$ cat src/rtl/spa_pkg.sv
// Shared types and constants for the scratchpad access sequencer (spa_seq).
// The optional write-verify pass is enabled by the SPA_WRITE_VERIFY_EN macro.
package spa_pkg;

    localparam logic [1:0] SPA_BANK_TMP = 2'b00;
    localparam logic [1:0] SPA_BANK_GPR = 2'b01;
    localparam logic [1:0] SPA_BANK_IPR = 2'b10;
    localparam logic [1:0] SPA_BANK_ILL = 2'b11;

    localparam logic [1:0] SPA_ERR_NONE   = 2'b00;
    localparam logic [1:0] SPA_ERR_BANK   = 2'b01;
    localparam logic [1:0] SPA_ERR_VERIFY = 2'b10;

    typedef enum logic [2:0] {
        ST_IDLE,
        ST_RD_ADDR,
        ST_RD_DATA,
        ST_W_SETUP,
        ST_W_PULSE,
        ST_W_HOLD,
        ST_V_ADDR,
        ST_V_DATA
    } spa_state_e;

    typedef struct packed {
        logic        wr;
        logic [1:0]  bank;
        logic [3:0]  addr;
        logic [3:0]  be;
        logic [31:0] data;
    } spa_req_t;

    // Active-low chip selects ordered {tmp, gpr, ipr}; the illegal bank selects nothing.
    function automatic logic [2:0] spa_cs_l(input logic [1:0] bank);
        case (bank)
            SPA_BANK_TMP: spa_cs_l = 3'b011;
            SPA_BANK_GPR: spa_cs_l = 3'b101;
            SPA_BANK_IPR: spa_cs_l = 3'b110;
            default:      spa_cs_l = 3'b111;
        endcase
    endfunction

    function automatic logic [31:0] spa_be_mask(input logic [3:0] be);
        spa_be_mask = {{8{be[3]}}, {8{be[2]}}, {8{be[1]}}, {8{be[0]}}};
    endfunction

endpackage

$ cat src/rtl/spa_arb.sv
// Two-way requester arbiter: micro has priority, but a console request that has
// watched CON_STARVE consecutive micro grants wins the next arbitration.
module spa_arb #(
    parameter int CON_STARVE = 4
) (
    input  logic clk_h,
    input  logic reset_l,
    input  logic i_en,
    input  logic i_mreq,
    input  logic i_creq,
    output logic o_gnt,
    output logic o_src
);

    localparam logic [3:0] STARVE_MAX = 4'(CON_STARVE);

    logic [3:0] r_starve;
    logic       w_con_due;

    assign w_con_due = (r_starve == STARVE_MAX);
    assign o_gnt     = i_en && (i_mreq || i_creq);
    assign o_src     = i_creq && (!i_mreq || w_con_due);

    always_ff @(posedge clk_h) begin
        if (!reset_l) begin
            r_starve <= 4'd0;
        end else if (o_gnt) begin
            if (o_src) begin
                r_starve <= 4'd0;
            end else if (i_creq && !w_con_due) begin
                r_starve <= r_starve + 4'd1;
            end
        end
    end

endmodule

$ cat src/rtl/spa_seq.sv
// Scratchpad access sequencer: arbitrates micro/console requests and drives the
// async 16x4 RAM strobes. Define SPA_WRITE_VERIFY_EN for a read-back check after writes.
module spa_seq
    import spa_pkg::*;
#(
    parameter int CON_STARVE = 4
) (
    input  logic        clk_h,
    input  logic        reset_l,
    input  logic        mreq_h,
    input  logic        mwr_h,
    input  logic [1:0]  mbank_h,
    input  logic [3:0]  maddr_h,
    input  logic [3:0]  mbe_h,
    input  logic [31:0] mdata_h,
    output logic        mack_h,
    input  logic        creq_h,
    input  logic        cwr_h,
    input  logic [1:0]  cbank_h,
    input  logic [3:0]  caddr_h,
    input  logic [3:0]  cbe_h,
    input  logic [31:0] cdata_h,
    output logic        cack_h,
    output logic [31:0] rdata_h,
    output logic        rvalid_h,
    output logic        rsrc_h,
    output logic        busy_h,
    output logic        err_h,
    output logic [1:0]  errcode_h,
    output logic [3:0]  rspa_h,
    output logic [31:0] wbus_h,
    output logic [3:0]  spw_l,
    output logic        rcs_tmp_l,
    output logic        rcs_gpr_l,
    output logic        rcs_ipr_l,
    input  logic [31:0] rbus_l
);

    spa_state_e  r_state, w_state_next;
    logic [1:0]  r_bank;
    logic [3:0]  r_be;
    logic        r_src;
    logic [3:0]  r_rspa;
    logic [31:0] r_wbus;
    logic [31:0] r_rdata;
    logic        r_rvalid;
    logic        r_rsrc;
    logic        r_err;
    logic [1:0]  r_errcode;

    logic        w_gnt, w_src, w_cs_on;
    logic [2:0]  w_rcs_l;
    logic [3:0]  w_spw_l;
    spa_req_t    w_sel;

    spa_arb #(.CON_STARVE(CON_STARVE)) u_arb (
        .clk_h  (clk_h),
        .reset_l(reset_l),
        .i_en   (r_state == ST_IDLE),
        .i_mreq (mreq_h),
        .i_creq (creq_h),
        .o_gnt  (w_gnt),
        .o_src  (w_src)
    );

    assign w_sel = w_src ? {cwr_h, cbank_h, caddr_h, cbe_h, cdata_h}
                         : {mwr_h, mbank_h, maddr_h, mbe_h, mdata_h};

`ifdef SPA_WRITE_VERIFY_EN
    logic w_vfy_bad;
    assign w_vfy_bad = |((~rbus_l ^ r_wbus) & spa_be_mask(r_be));
`endif

    always_comb begin
        w_state_next = r_state;
        case (r_state)
            ST_IDLE: begin
                if (w_gnt && (w_sel.bank != SPA_BANK_ILL)) begin
                    w_state_next = w_sel.wr ? ST_W_SETUP : ST_RD_ADDR;
                end
            end
            ST_RD_ADDR: w_state_next = ST_RD_DATA;
            ST_RD_DATA: w_state_next = ST_IDLE;
            ST_W_SETUP: w_state_next = ST_W_PULSE;
            ST_W_PULSE: w_state_next = ST_W_HOLD;
            ST_W_HOLD: begin
`ifdef SPA_WRITE_VERIFY_EN
                w_state_next = (r_be != 4'b0000) ? ST_V_ADDR : ST_IDLE;
`else
                w_state_next = ST_IDLE;
`endif
            end
            ST_V_ADDR:  w_state_next = ST_V_DATA;
            ST_V_DATA:  w_state_next = ST_IDLE;
            default:    w_state_next = ST_IDLE;
        endcase
    end

    // Strobes decode straight from state so a reset edge releases them immediately.
    always_comb begin
        w_cs_on = (r_state == ST_RD_ADDR) || (r_state == ST_RD_DATA) ||
                  (r_state == ST_W_PULSE) ||
                  (r_state == ST_V_ADDR)  || (r_state == ST_V_DATA);
        w_rcs_l = w_cs_on ? spa_cs_l(r_bank) : 3'b111;
        w_spw_l = (r_state == ST_W_PULSE) ? ~r_be : 4'hF;
    end

    always_ff @(posedge clk_h) begin
        if (!reset_l) begin
            r_state   <= ST_IDLE;
            r_bank    <= SPA_BANK_TMP;
            r_be      <= 4'h0;
            r_src     <= 1'b0;
            r_rspa    <= 4'h0;
            r_wbus    <= 32'h0;
            r_rdata   <= 32'h0;
            r_rvalid  <= 1'b0;
            r_rsrc    <= 1'b0;
            r_err     <= 1'b0;
            r_errcode <= SPA_ERR_NONE;
        end else begin
            r_state   <= w_state_next;
            r_rvalid  <= 1'b0;
            r_err     <= 1'b0;
            r_errcode <= SPA_ERR_NONE;
            if (w_gnt) begin
                r_src <= w_src;
                if (w_sel.bank == SPA_BANK_ILL) begin
                    r_err     <= 1'b1;
                    r_errcode <= SPA_ERR_BANK;
                    r_rsrc    <= w_src;
                end else begin
                    r_bank <= w_sel.bank;
                    r_be   <= w_sel.be;
                    r_rspa <= w_sel.addr;
                    if (w_sel.wr) begin
                        r_wbus <= w_sel.data;
                    end
                end
            end
            if (r_state == ST_RD_DATA) begin
                r_rdata  <= ~rbus_l;
                r_rvalid <= 1'b1;
                r_rsrc   <= r_src;
            end
`ifdef SPA_WRITE_VERIFY_EN
            if ((r_state == ST_V_DATA) && w_vfy_bad) begin
                r_err     <= 1'b1;
                r_errcode <= SPA_ERR_VERIFY;
                r_rsrc    <= r_src;
            end
`endif
        end
    end

    assign mack_h    = w_gnt && !w_src;
    assign cack_h    = w_gnt && w_src;
    assign busy_h    = (r_state != ST_IDLE);
    assign rdata_h   = r_rdata;
    assign rvalid_h  = r_rvalid;
    assign rsrc_h    = r_rsrc;
    assign err_h     = r_err;
    assign errcode_h = r_errcode;
    assign rspa_h    = r_rspa;
    assign wbus_h    = r_wbus;
    assign spw_l     = w_spw_l;
    assign rcs_tmp_l = w_rcs_l[2];
    assign rcs_gpr_l = w_rcs_l[1];
    assign rcs_ipr_l = w_rcs_l[0];

endmodule

$ cat config.mk
export PLATFORM = asap7
export DESIGN_NAME = spa_seq
export DESIGN_NICKNAME = d
export VERILOG_FILES = /design/src/rtl/spa_pkg.sv /design/src/rtl/spa_arb.sv /design/src/rtl/spa_seq.sv
export SDC_FILE = /design/constraint.sdc
export NUM_CORES = 1
export LEC_CHECK = 0
export ABC_AREA = 1
export BUFFER_PORTS_ARGS = -buffer_cell BUFx4_ASAP7_75t_R
export CAP_MARGIN = 15
export CORE_ASPECT_RATIO = 0.9
export CORE_MARGIN = 1
export CORE_UTILIZATION = 35
export CORNER = WC
export CTS_CLUSTER_DIAMETER = 10
export DETAILED_ROUTE_END_ITERATION = 8
export HOLD_SLACK_MARGIN = 15.0
export PLACE_DENSITY = 0.71
export RECOVER_POWER = 100
export SLEW_MARGIN = 20
export SYNTH_ARGS = -nofsm -noshare
export SYNTH_HDL_FRONTEND = slang
export SYNTH_SLANG_ARGS = --single-unit
export TNS_END_PERCENT = 5
$ cat constraint.sdc
# times in ps, capacitances in fF
create_clock -name clk_h -period 800 [get_ports clk_h]
set_input_delay 80 -clock clk_h [delete_from_list [all_inputs] [get_ports clk_h]]
set_output_delay 80 -clock clk_h [all_outputs]
set_load 0.5 [all_outputs]
======== Word level (Yosys, flattened, before mapping) ========
Index checks and enable logic that the tools add are counted.
word-level totals
  bits in latches ......................... 0
  register bits after elaboration ......... 87
  memory bits (read-only) ................. 0
  output and inout port bits .............. 83
  word-level logic and storage cells ...... 71
  memories ................................ 0
  RAM bits ................................ 0
cells by class
  equal/unequal tests ..................... 13
  order comparisons ....................... 0
  shifts and indexed selects .............. 0
  divide/modulo/power cells ............... 0
  add/subtract/negate cells ............... 1
  reductions and logical operators ........ 27
  multipliers ............................. 0
  bitwise gates (word level) .............. 3
  mux-type cells .......................... 15
operator list
  operator                                             number
  2-to-1 mux 43 bit                                    1
  inverter 32 bit                                      1
  one-hot mux 3 bit (6 select lines)                   1
  equality test 3 bit, second input constant           4
  2-to-1 mux 4 bit                                     3
  one-hot mux 3 bit (3 select lines)                   1
  AND reduction 2 bit                                  4
  equality test 3 x 2 -> 1 bit, second input constant  2
  logical AND 1 bit                                    6
  logical OR 1 bit                                     6
  2-to-1 mux 1 bit                                     6
  2-to-1 mux 3 bit                                     2
  nonzero test 2 bit                                   3
  adder 4 x 1 -> 4 bit, second input constant          1
  equality test 2 bit, second input constant           2
  equality test 4 x 3 -> 1 bit, second input constant  1
  != test 2 bit, second input constant                 2
  inverter 4 bit                                       1
  equality test 3 x 1 -> 1 bit, second input constant  1
  logical NOT 1 bit                                    3
  logical NOT 3 bit                                    1
  AND reduction 3 bit                                  1
  nonzero test 3 bit                                   1
  OR reduction 3 bit                                   1
  4 further kinds                                      4

======== Longest topological paths before layout ========
Gate-level depths: netlist of the first run.
  depth after elaboration ................. 8
  mapped depth ............................ 10
  depth with buffers taken out ............ 9

======== Hierarchy ========
A second synthesis of the first run with hierarchy kept.
unflattened totals
  cell total of the unflattened synthesis .. 548
  area, all modules ....................... 65.945 um^2
by module, submodules not included
  module   cells each  area an instance (um^2)  sequential area each (um^2)  times used
  spa_seq  520         62.038                   23.620                       1
  spa_arb  28          3.907                    1.166                        1

======== Worst setup path after synthesis of the first run ========
OpenSTA, ideal clock, no wires.
  path type ............................... flip-flop to flip-flop
  start point ............................. reg u_arb.r_starve[2]
  end point ............................... reg r_wbus[23], in the netlist wbus_h[23]
  data arrival time ....................... 453.7 ps
  setup slack ............................. 316.3 ps
  cell stages (with the launch flop) ...... 10
  library setup time ...................... 30.0 ps
  period minus slack after synthesis ...... 483.7 ps
  path buffers ............................ 1
  cell sequence ........................... DFFHQNx1 > INVx2 > NAND2x1 > OAI21x1 > NAND3x1 > AOI21x1 > OAI21x1 > BUFx6f > AND2x4 > NOR2x2
on the way
  cells in the longest elaborated chain, start to end .. 7
RTL lines
  what                                  line            RTL
  start: declaration                    spa_arb.sv:17   logic [3:0] r_starve;
  start signal: assignment              spa_arb.sv:31   r_starve <= r_starve + 4'd1;
  equality test 4 x 3 -> 1 bit (*)      spa_arb.sv:20   assign w_con_due = (r_starve == STARVE_MAX);
  logical OR 1 bit (*)                  spa_arb.sv:22   assign o_src = i_creq && (!i_mreq || w_con_due);
  logical AND 1 bit (*)                 spa_arb.sv:22
  2-to-1 mux 43 bit (*)                 spa_seq.sv:66   assign w_sel = w_src ? {cwr_h, cbank_h, caddr_h, cbe_h, cdata_h}
  equality test 2 bit                   spa_seq.sv:128  if (w_sel.bank == SPA_BANK_ILL) begin
  inverter 1 bit (no source line)       --
  AND reduction 3 bit (no source line)  --
  end signal: assignment                spa_seq.sv:137  r_wbus <= w_sel.data;
  end: declaration                      spa_seq.sv:44   logic [31:0] r_wbus;
Mark *: on every way between the ends. The rest lies on a longest branch, timed or not.
A chain may end at the register's enable or synchronous reset.

======== Worst setup path in the final report of the first run ========
  start point ............................. reg u_arb.r_starve[2]
  end point ............................... out mack_h
on the way
  cells in the longest elaborated chain, start to end .. 5
RTL lines
  what                          line            RTL
  equality test 4 x 3 -> 1 bit  spa_arb.sv:20
  logical OR 1 bit              spa_arb.sv:22
  logical AND 1 bit             spa_arb.sv:22
  logical NOT 1 bit             spa_seq.sv:156  assign mack_h = w_gnt && !w_src;
  logical AND 1 bit             spa_seq.sv:156
  end: declaration              spa_seq.sv:16   output logic mack_h,
Every way passes these cells.

==> load_flow_metrics.sql, run 1 <==
INSERT INTO impl_metrics (metric_group, metric, value, unit) VALUES
('outcome', 'status', 'finished with violations', ''),
('outcome', 'failing_checks', 'slew limit', ''),
('worst_setup_path', 'data_arrival_time_of_the_critical_path', '626', 'ps'),
('grt', 'grt_pass1_vias', '4850', ''),
('grt', 'use_m4', '0.0425', ''),
('final_layout', 'final-seq-area', '24.8', 'um2'),
('sta', 'final_max_slew_violation_count', '40', ''),
('grt', 'gr-max-usage-layer', 'M2', ''),
('placed_design', 'final_hpwl_from_detailed_placement', '1.15', 'mm'),
('worst_hold_path', 'worstHoldPathType', 'input pin to register', ''),
('final_layout', 'layout-drive-gt1-share', '0.405', ''),
('worst_setup_path', 'slowest_stage', 'DFFHQNx1_ASAP7_75t_R', ''),
('sta', 'rsz0062_at_grt', 'false', ''),
('routing', 'drt.antenna.violating_nets', '0', ''),
('final_layout', 'multi_input_area', '33.5', 'um2'),
('clock_network', 'max-clock-path-buffers', '2', ''),
('routing', 'avgRoutedWirePerCell', '1.77', 'um'),
('placed_design', 'numPlacedInstances', '826', ''),
('clock_network', 'cts_inserted_buffers', '9', ''),
('grt', 'gr-total-overflow', '0', ''),
('floorplanning', 'initial_core_utilization', '0.356', ''),
('synthesis', 'synth_seq_area_share', '0.370', ''),
('power', 'leakage_dissipation', '1230', 'nW'),
('power', 'vdd_ir_drop_max', '1.15', 'mV'),
('power', 'power.density_cell_area', '4170', 'mW/mm2'),
('worst_setup_path', 'timing.critical_path.fanout_max', '17', ''),
('sta', 'worstMarginPinSlew', '379', 'ps'),
('sta', 'portion_of_the_clock_cycle_consumed_by_the_worst_path_in_the_final_layout', '0.883', ''),
('sta', 'postLayoutSetupSlackWorst', '93.9', 'ps'),
('routing', 'finalWirelength', '1.50', 'mm'),
('worst_setup_path', 'crit_path_cell_trace', 'INVx2 > NAND2x1 > OAI21x1 > BUFx2 > NAND2x1 > BUFx2 > BUFx6f > INVx1 > NOR2x1 > BUFx4', ''),
('routing', 'vias', '5026', ''),
('synthesis', 'synthesis.area', '67.0', 'um2'),
('clock_network', 'holdBufCountCts', '0', ''),
('synthesis', 'syn-instance-count', '551', ''),
('clock_network', 'clock_latency', '95', 'ps'),
('sta', 'slew_headroom', '-0.184', ''),
('sta', 'hold_viol', '0', ''),
('routing', 'first_iter_violations', '104', ''),
('routing', 'vias_per_cell', '5.94', ''),
('floorplanning', 'core_region', '188', 'um2'),
('sta', 'finalHoldWorstSlack', '25.3', 'ps'),
('worst_setup_path', 'worst_setup_path_start_kind', 'register', ''),
('synthesis', 'syn-num-nets', '673', ''),
('floorplanning', 'io_pins', '205', ''),
('clock_network', 'clock_sinks', '85', ''),
('final_layout', 'fillerInstances', '1005', ''),
('floorplanning', 'die_x', '16.6', 'um'),
('routing', 'drcViolationCount', '0', ''),
('placed_design', 'gp_routability_congestion', '0.546', ''),
('final_layout', 'area_growth_syn_to_layout', '34.8', '%'),
('worst_setup_path', 'cp.buffers_inverters', '6', ''),
('grt', 'grtUsagem2', '0.160', ''),
('placed_design', 'place.port_buffers', '203', ''),
('worst_setup_path', 'max_stage_delay', '106', 'ps'),
('worst_setup_path', 'critPathCaptureType', 'output port', ''),
('sta', 'final.setup.tns', '0', 'ps'),
('placed_design', 'place_worst_setup_slack', '162', 'ps'),
('clock_network', 'tritoncts', 'built', ''),
('clock_network', 'cts_resized', '0', ''),
('power', 'design_power_total', '0.000376', 'W'),
('floorplanning', 'die_height', '15.1', 'um'),
('final_layout', 'antennaDiodeCount', '0', ''),
('floorplanning', 'design.die.area', '251', 'um2'),
('grt', 'grtUsagem3', '0.127', ''),
('worst_setup_path', 'crit_type', 'register to output port', ''),
('worst_setup_path', 'crit_required', '720', 'ps'),
('grt', 'grt_first_pass_wirelength', '2.37', 'mm'),
('sta', 'shortest_period_the_worst_path_allows', '706', 'ps'),
('sta', 'achievable-frequency', '1.42', 'GHz'),
('grt', 'grt_use_total', '0.0736', '');
[report_power, final]
group / switching, W / leakage, nW / total [W] / internal, W
clock network: 0.0000343 / 23.8 / 0.0000548 / 0.0000204
registers: 0.0000115 / 225 / 0.000147 / 0.000136
logic: 0.0000759 / 977 / 0.000174 / 0.0000972
total: 0.000122 / 1230 / 0.000376 / 0.000253
[cells in the mapped netlist (all sizes together)]
cell type	number	area share
AND2	34	0.069
AOI21	16	0.028
NAND3	2	0.0048
NAND2	18	0.024
BUF	35	0.045
AND3	46	0.060
AO21	45	0.059
OA21	1	0.0015
TIELO	1	0.00065
OAI21	42	0.073
NOR2	43	0.084
OA211	2	0.0035
OR3	18	0.024
OAI22	1	0.0022
DFFHQN	85	0.37
AOI211	2	0.0052
INV	128	0.084
AO22	32	0.063
[layout make-up]
type,instances,share of cell area
Inverter,128,0.0622
Clock buffer,11,0.0118
Tap cell,96,0.0310
Tie cell,1,0.000485
Clock inverter,5,0.00485
Timing Repair Buffer,218,0.244
Sequential cell,85,0.275
Multi-Input combinational cell,302,0.371
[flip-flops by register name, summed over array words and instances, names as in the netlist, 2 cells and up]
name,count
r_bank,2
r_be,4
r_state,3
rdata_h,32
rspa_h,4
u_arb.r_starve,4
wbus_h,32
[layer usage]
layer	up-vias	wire, um	part of all wire
M1	2123	-	-
M3	281	625	0.42
M4	121	157	0.10
M2	2499	602	0.40
M5	2	111	0.074
M7	-	0	0
M6	0	1	0.00067
[worst paths after layout]
check | startpoint | to | slack (ps) | cells past startpoint
worst max-delay path | u_arb.r_starve[2]$_SDFFE_PN0P_ | mack_h | 94 | 10
worst min-delay path | rbus_l[14] | rdata_h[14]$_SDFFE_PN0P_ | 25 | 3
worst max register to register | u_arb.r_starve[2]$_SDFFE_PN0P_ | wbus_h[7]$_SDFFE_PN0P_ | 132 | 13
worst min register to register | u_arb.r_starve[3]$_SDFFE_PN0P_ | u_arb.r_starve[3]$_SDFFE_PN0P_ | 89 | 1
[cells by family (layout without fill, tap and decap cells)]
group,count (synthesis),in the layout,synth area share
other,1,1,0.000653
DFF,85,85,0.370
AOI/OAI and AO/OA,141,141,0.235
and+or+nand+nor,161,161,0.266
buffers and inverters,163,362,0.128
[layout by cell type (no fill, tap or decap)]
master / synthesis / layout
AOI21x1_ASAP7_75t_R: 16 / 16
AOI211x1_ASAP7_75t_R: 2 / 2
DFFHQNx1_ASAP7_75t_R: 85 / 85
TIELOx1_ASAP7_75t_R: 1 / 1
INVx1_ASAP7_75t_R: 127 / 127
AND2x2_ASAP7_75t_R: 6 / 6
NOR2x1_ASAP7_75t_R: 11 / 11
NOR2x2_ASAP7_75t_R: 32 / 32
OAI22x1_ASAP7_75t_R: 1 / 1
INVx3_ASAP7_75t_R: 0 / 3
AO22x1_ASAP7_75t_R: 32 / 32
AND3x1_ASAP7_75t_R: 46 / 46
INVx2_ASAP7_75t_R: 1 / 1
INVx5_ASAP7_75t_R: 0 / 1
BUFx6f_ASAP7_75t_R: 6 / 3
NAND2x1_ASAP7_75t_R: 17 / 18
BUFx2_ASAP7_75t_R: 29 / 14
OA21x2_ASAP7_75t_R: 1 / 1
BUFx4f_ASAP7_75t_R: 0 / 1
INVx6_ASAP7_75t_R: 0 / 1
BUFx4_ASAP7_75t_R: 0 / 211
OA211x2_ASAP7_75t_R: 2 / 2
OR3x1_ASAP7_75t_R: 18 / 18
OAI21x1_ASAP7_75t_R: 42 / 42
NAND3x1_ASAP7_75t_R: 2 / 2
AND2x4_ASAP7_75t_R: 28 / 28
AO21x1_ASAP7_75t_R: 45 / 45
[worst reg2reg max path, delay by kind of cell, from the launching register on]
| kind | cells | stage delay (ps) |
|---|---|---|
| AND/OR/NAND/NOR | 4 | 110 |
| buffers and inverters | 5 | 300 |
| AO/OA/AOI/OAI | 4 | 130 |
| flip-flops | 1 | 106 |
[through the flow]
step,instance area [um2],util
global route,90.3,0.479
global placement,88.2,0.469
detailed placement,88.5,0.470
finish,90.3,0.479
floorplan,67.0,-
CTS,90.0,0.478
Power figures use the tool's default switching activity.
==> run 2: changes to the inputs <==
--- a/config.mk
+++ b/config.mk
@@ -5,7 +5,6 @@
 export SDC_FILE = /design/constraint.sdc
 export NUM_CORES = 1
 export LEC_CHECK = 0
-export ABC_AREA = 1
 export BUFFER_PORTS_ARGS = -buffer_cell BUFx4_ASAP7_75t_R
 export CAP_MARGIN = 15
 export CORE_ASPECT_RATIO = 0.9
@@ -15,7 +14,7 @@
 export CTS_CLUSTER_DIAMETER = 10
 export DETAILED_ROUTE_END_ITERATION = 8
 export HOLD_SLACK_MARGIN = 15.0
-export PLACE_DENSITY = 0.71
+export PLACE_DENSITY = 0.72
 export RECOVER_POWER = 100
 export SLEW_MARGIN = 20
 export SYNTH_ARGS = -nofsm -noshare
==> run 2 against run 1 <==
Net effect:
- clock power increased by 44%
- largest power group is now sequential cells
- the run now ends clean
- die area decreased by 3.3%
- combinational power is 55% lower
- largest cell class unchanged
- global-route usage is 0.073 points higher
- wire length is 0.20% lower
==> load_flow_metrics.sql, run 2 <==
INSERT INTO impl_metrics (metric_group, metric, value, unit) VALUES
('sta', 'achievable-frequency', '1.57', 'GHz'),
('worst_setup_path', 'crit_type', 'register to output port', ''),
('power', 'switching_power', '0.0000687', 'W'),
('synthesis', 'synthesis.area', '64.4', 'um2'),
('floorplanning', 'initial_core_utilization', '0.356', ''),
('synthesis', 'post-synth-top-area-fraction', '0.385', ''),
('power', 'power.share.switching', '0.247', ''),
('routing', 'drcViolationCount', '0', ''),
('synthesis', 'syn-num-nets', '640', ''),
('synthesis', 'synth_seq_area_share', '0.385', ''),
('final_layout', 'layout_commonest_cell', 'BUFx4_ASAP7_75t_R', ''),
('sta', 'portion_of_the_clock_cycle_consumed_by_the_worst_path_in_the_final_layout', '0.794', ''),
('final_layout', 'design.final.nets', '815', ''),
('routing', 'drt.antenna.violating_nets', '0', ''),
('grt', 'grt_use_total', '0.0743', ''),
('grt', 'grt_pass1_vias', '4913', ''),
('sta', 'shortest_period_the_worst_path_allows', '635', 'ps'),
('final_layout', 'area_growth_syn_to_layout', '31.4', '%'),
('floorplanning', 'die_height', '14.9', 'um'),
('worst_setup_path', 'crit_required', '720', 'ps'),
('power', 'leakage_dissipation', '1220', 'nW'),
('clock_network', 'root_cell_of_the_clock_tree', 'BUFx4_ASAP7_75t_R', ''),
('clock_network', 'cts_inserted_buffers', '9', ''),
('worst_hold_path', 'hold_depth', '3', ''),
('routing', 'avgRoutedWirePerCell', '1.89', 'um'),
('floorplanning', 'placementRows', '47', ''),
('sta', 'slew_headroom', '0.316', ''),
('sta', 'setup-violations-final', '0', ''),
('worst_setup_path', 'worst_r2r_path_depth', '7', ''),
('clock_network', 'clock_latency', '95', 'ps'),
('worst_setup_path', 'data_arrival_time_of_the_critical_path', '555', 'ps'),
('placed_design', 'numPlacedInstances', '740', ''),
('floorplanning', 'io_pins', '205', ''),
('routing', 'vias', '5030', ''),
('worst_setup_path', 'slowest_stage', 'DFFHQNx1_ASAP7_75t_R', ''),
('power', 'seq_power_share', '0.435', ''),
('worst_setup_path', 'timing.critical_path.fanout_max', '34', ''),
('synthesis', 'ys_warns', '1', ''),
('final_layout', 'layout_common_cells', 'BUFx4_ASAP7_75t_R (212), INVx1_ASAP7_75t_R (89), DFFHQNx1_ASAP7_75t_R (85)', ''),
('placed_design', 'final_hpwl_from_detailed_placement', '1.17', 'mm'),
('clock_network', 'clock_transition_time_at_the_flip_flop_clock_pins_of_the_worst_setup_and_hold_paths', '39', 'ps'),
('final_layout', 'post-route-util', '0.468', ''),
('sta', 'rsz0062_at_grt', 'false', ''),
('clock_network', 'max-clock-path-buffers', '2', ''),
('synthesis', 'synth.largest_area_cell', 'DFFHQNx1_ASAP7_75t_R', ''),
('power', 'power.combinational.fraction', '0.281', ''),
('grt', 'grt_first_pass_wirelength', '2.34', 'mm'),
('power', 'design_power_total', '0.000278', 'W'),
('final_layout', 'antennaDiodeCount', '0', ''),
('clock_network', 'tritoncts', 'built', ''),
('job', 'max-cap-violations', '0', ''),
('sta', 'hold_viol', '0', ''),
('synthesis', 'ys_ff_latch', '85', ''),
('synthesis', 'syn-instance-count', '518', ''),
('routing', 'finalWirelength', '1.49', 'mm'),
('sta', 'final.setup.tns', '0', 'ps'),
('routing', 'drt-pass1-iter-count', '4', ''),
('worst_setup_path', 'worst_setup_path_start_kind', 'register', ''),
('synthesis', 'synth.top_cells.by_area', 'DFFHQNx1_ASAP7_75t_R (38%), BUFx6f_ASAP7_75t_R (8.1%), OA211x2_ASAP7_75t_R (7.8%)', ''),
('sta', 'worstMarginPinSlew', '219', 'ps'),
('routing', 'first_iter_violations', '64', ''),
('worst_setup_path', 'critPathCaptureType', 'output port', ''),
('final_layout', 'instances_no_fill', '792', ''),
('clock_network', 'cts_resized', '0', ''),
('worst_setup_path', 'max_stage_delay', '112', 'ps'),
('grt', 'gr-total-overflow', '0', ''),
('final_layout', 'layout-drive-gt1-share', '0.513', ''),
('placed_design', 'gp_routability_congestion', '0.549', ''),
('synthesis', 'synth_ff_type', 'DFFHQNx1_ASAP7_75t_R', ''),
('floorplanning', 'design.die.area', '242', 'um2'),
('placed_design', 'place.port_buffers', '203', ''),
('power', 'vdd_ir_drop_max', '1.02', 'mV'),
('floorplanning', 'core_region', '181', 'um2'),
('power', 'power.density_cell_area', '3280', 'mW/mm2'),
('worst_setup_path', 'crit_path_cell_trace', 'AND2x2 > AO31x2 > BUFx2 > AND3x1 > BUFx4', ''),
('routing', 'vias_per_cell', '6.35', ''),
('power', 'clock_power_share', '0.284', ''),
('clock_network', 'clock_sinks', '85', ''),
('placed_design', 'place_worst_setup_slack', '204', 'ps'),
('grt', 'largest_net_degree_at_the_start_of_global_routing', '52', ''),
('worst_hold_path', 'worstHoldPathType', 'input pin to register', ''),
('outcome', 'status', 'finished, final reports clean', ''),
('synthesis', 'synthesized_area_per_cell', '0.124', 'um2'),
('clock_network', 'cts_htree_levels', '3', ''),
('synthesis', 'ys_top_cells_by_count', 'INVx1_ASAP7_75t_R (89), DFFHQNx1_ASAP7_75t_R (85), AND3x1_ASAP7_75t_R (50), AO21x1_ASAP7_75t_R (50), OA211x2_ASAP7_75t_R (43)', ''),
('floorplanning', 'die_x', '16.3', 'um'),
('power', 'cell_internal_pwr', '0.000208', 'W'),
('sta', 'clock-skew-final', '5.78', 'ps'),
('synthesis', 'yosysUniqueCellTypes', '29', ''),
('synthesis', 'yosysMostFrequentCell', 'INVx1_ASAP7_75t_R', ''),
('sta', 'postLayoutSetupSlackWorst', '165', 'ps'),
('synthesis', 'async_reset_ff_frac', '0', ''),
('sta', 'final_max_slew_violation_count', '0', '');
==> run 2: worst max-delay path, delay by kind of cell, from the launching register on <==
family | cells | cell delay, ps
buffers and inverters | 2 | 156
AOI/OAI and AO/OA | 1 | 57
and+or+nand+nor | 2 | 129
DFF | 1 | 112
==> run 2: final cells by class <==
cell class              count  area (um2)
clock buffers              14        2.27
clock inverters             2       0.175
fillers                   895        96.3
inverters                  89        3.89
multi-input cells         262        27.0
flip-flops and latches     85        24.8
well taps                  94        2.74
tie cells                   1      0.0437
repair buffers            245        23.8
==> run 2: timing repair <==
item | in CTS | in global routing
setup buffers | 0 | 0
endpoints found under the hold margin | 32 | 4
hold buffers | 32 | 4
==> run 2: per-layer routing <==
metal | global-route usage | vias to the layer above | wire length [um]
M7 | 0 | - | 0
M6 | 0 | 0 | 0
M5 | 0.0357 | 2 | 101
M2 | 0.152 | 2525 | 521
M3 | 0.139 | 369 | 674
M1 | - | 2020 | -
M4 | 0.0378 | 114 | 197
==> run 2: final timing paths <==
| kind | start | end | slack [ps] |
|---|---|---|---|
| worst min-delay path | rbus_l[6] | rdata_h[6]$_SDFFE_PN0P_ | 23 |
| worst max-delay path | u_arb.r_starve[0]$_SDFFE_PN0P_ | cack_h | 165 |
| worst min register to register | rdata_h[27]$_SDFFE_PN0P_ | rdata_h[27]$_SDFFE_PN0P_ | 76 |
| worst max register to register | u_arb.r_starve[0]$_SDFFE_PN0P_ | wbus_h[7]$_SDFFE_PN0P_ | 198 |
==> run 2: power groups by stage <==
| stage | Sequential [W] | Combinational [W] | Clock, W |
|---|---|---|---|
| 6_report | 0.000121 | 0.0000780 | 0.0000791 |
| 5_1_grt | 0.000121 | 0.0000822 | 0.0000834 |
| 4_1_cts | 0.000121 | 0.0000788 | 0.0000806 |
| 3_5_place_dp | 0.000125 | 0.0000763 | 0 |
| 3_3_place_gp | 0.000125 | 0.0000754 | 0 |
| 2_1_floorplan | 0.000124 | 0.0000577 | 0 |
==> run 2: through the flow <==
step	instance area [um2]	hold slack (ps)
floorplan	64.4	73.2
global placement	79.7	75.7
detailed placement	79.7	76.5
CTS	84.5	17.1
global route	84.7	14.7
finish	84.7	23.0
==> run 2: cell families after synthesis <==
logic type / share of synthesized area
compound gates: 0.251
xor+xnor: 0.00249
buf+inv: 0.195
flops: 0.385
other cells: 0.000679
simple gates: 0.166
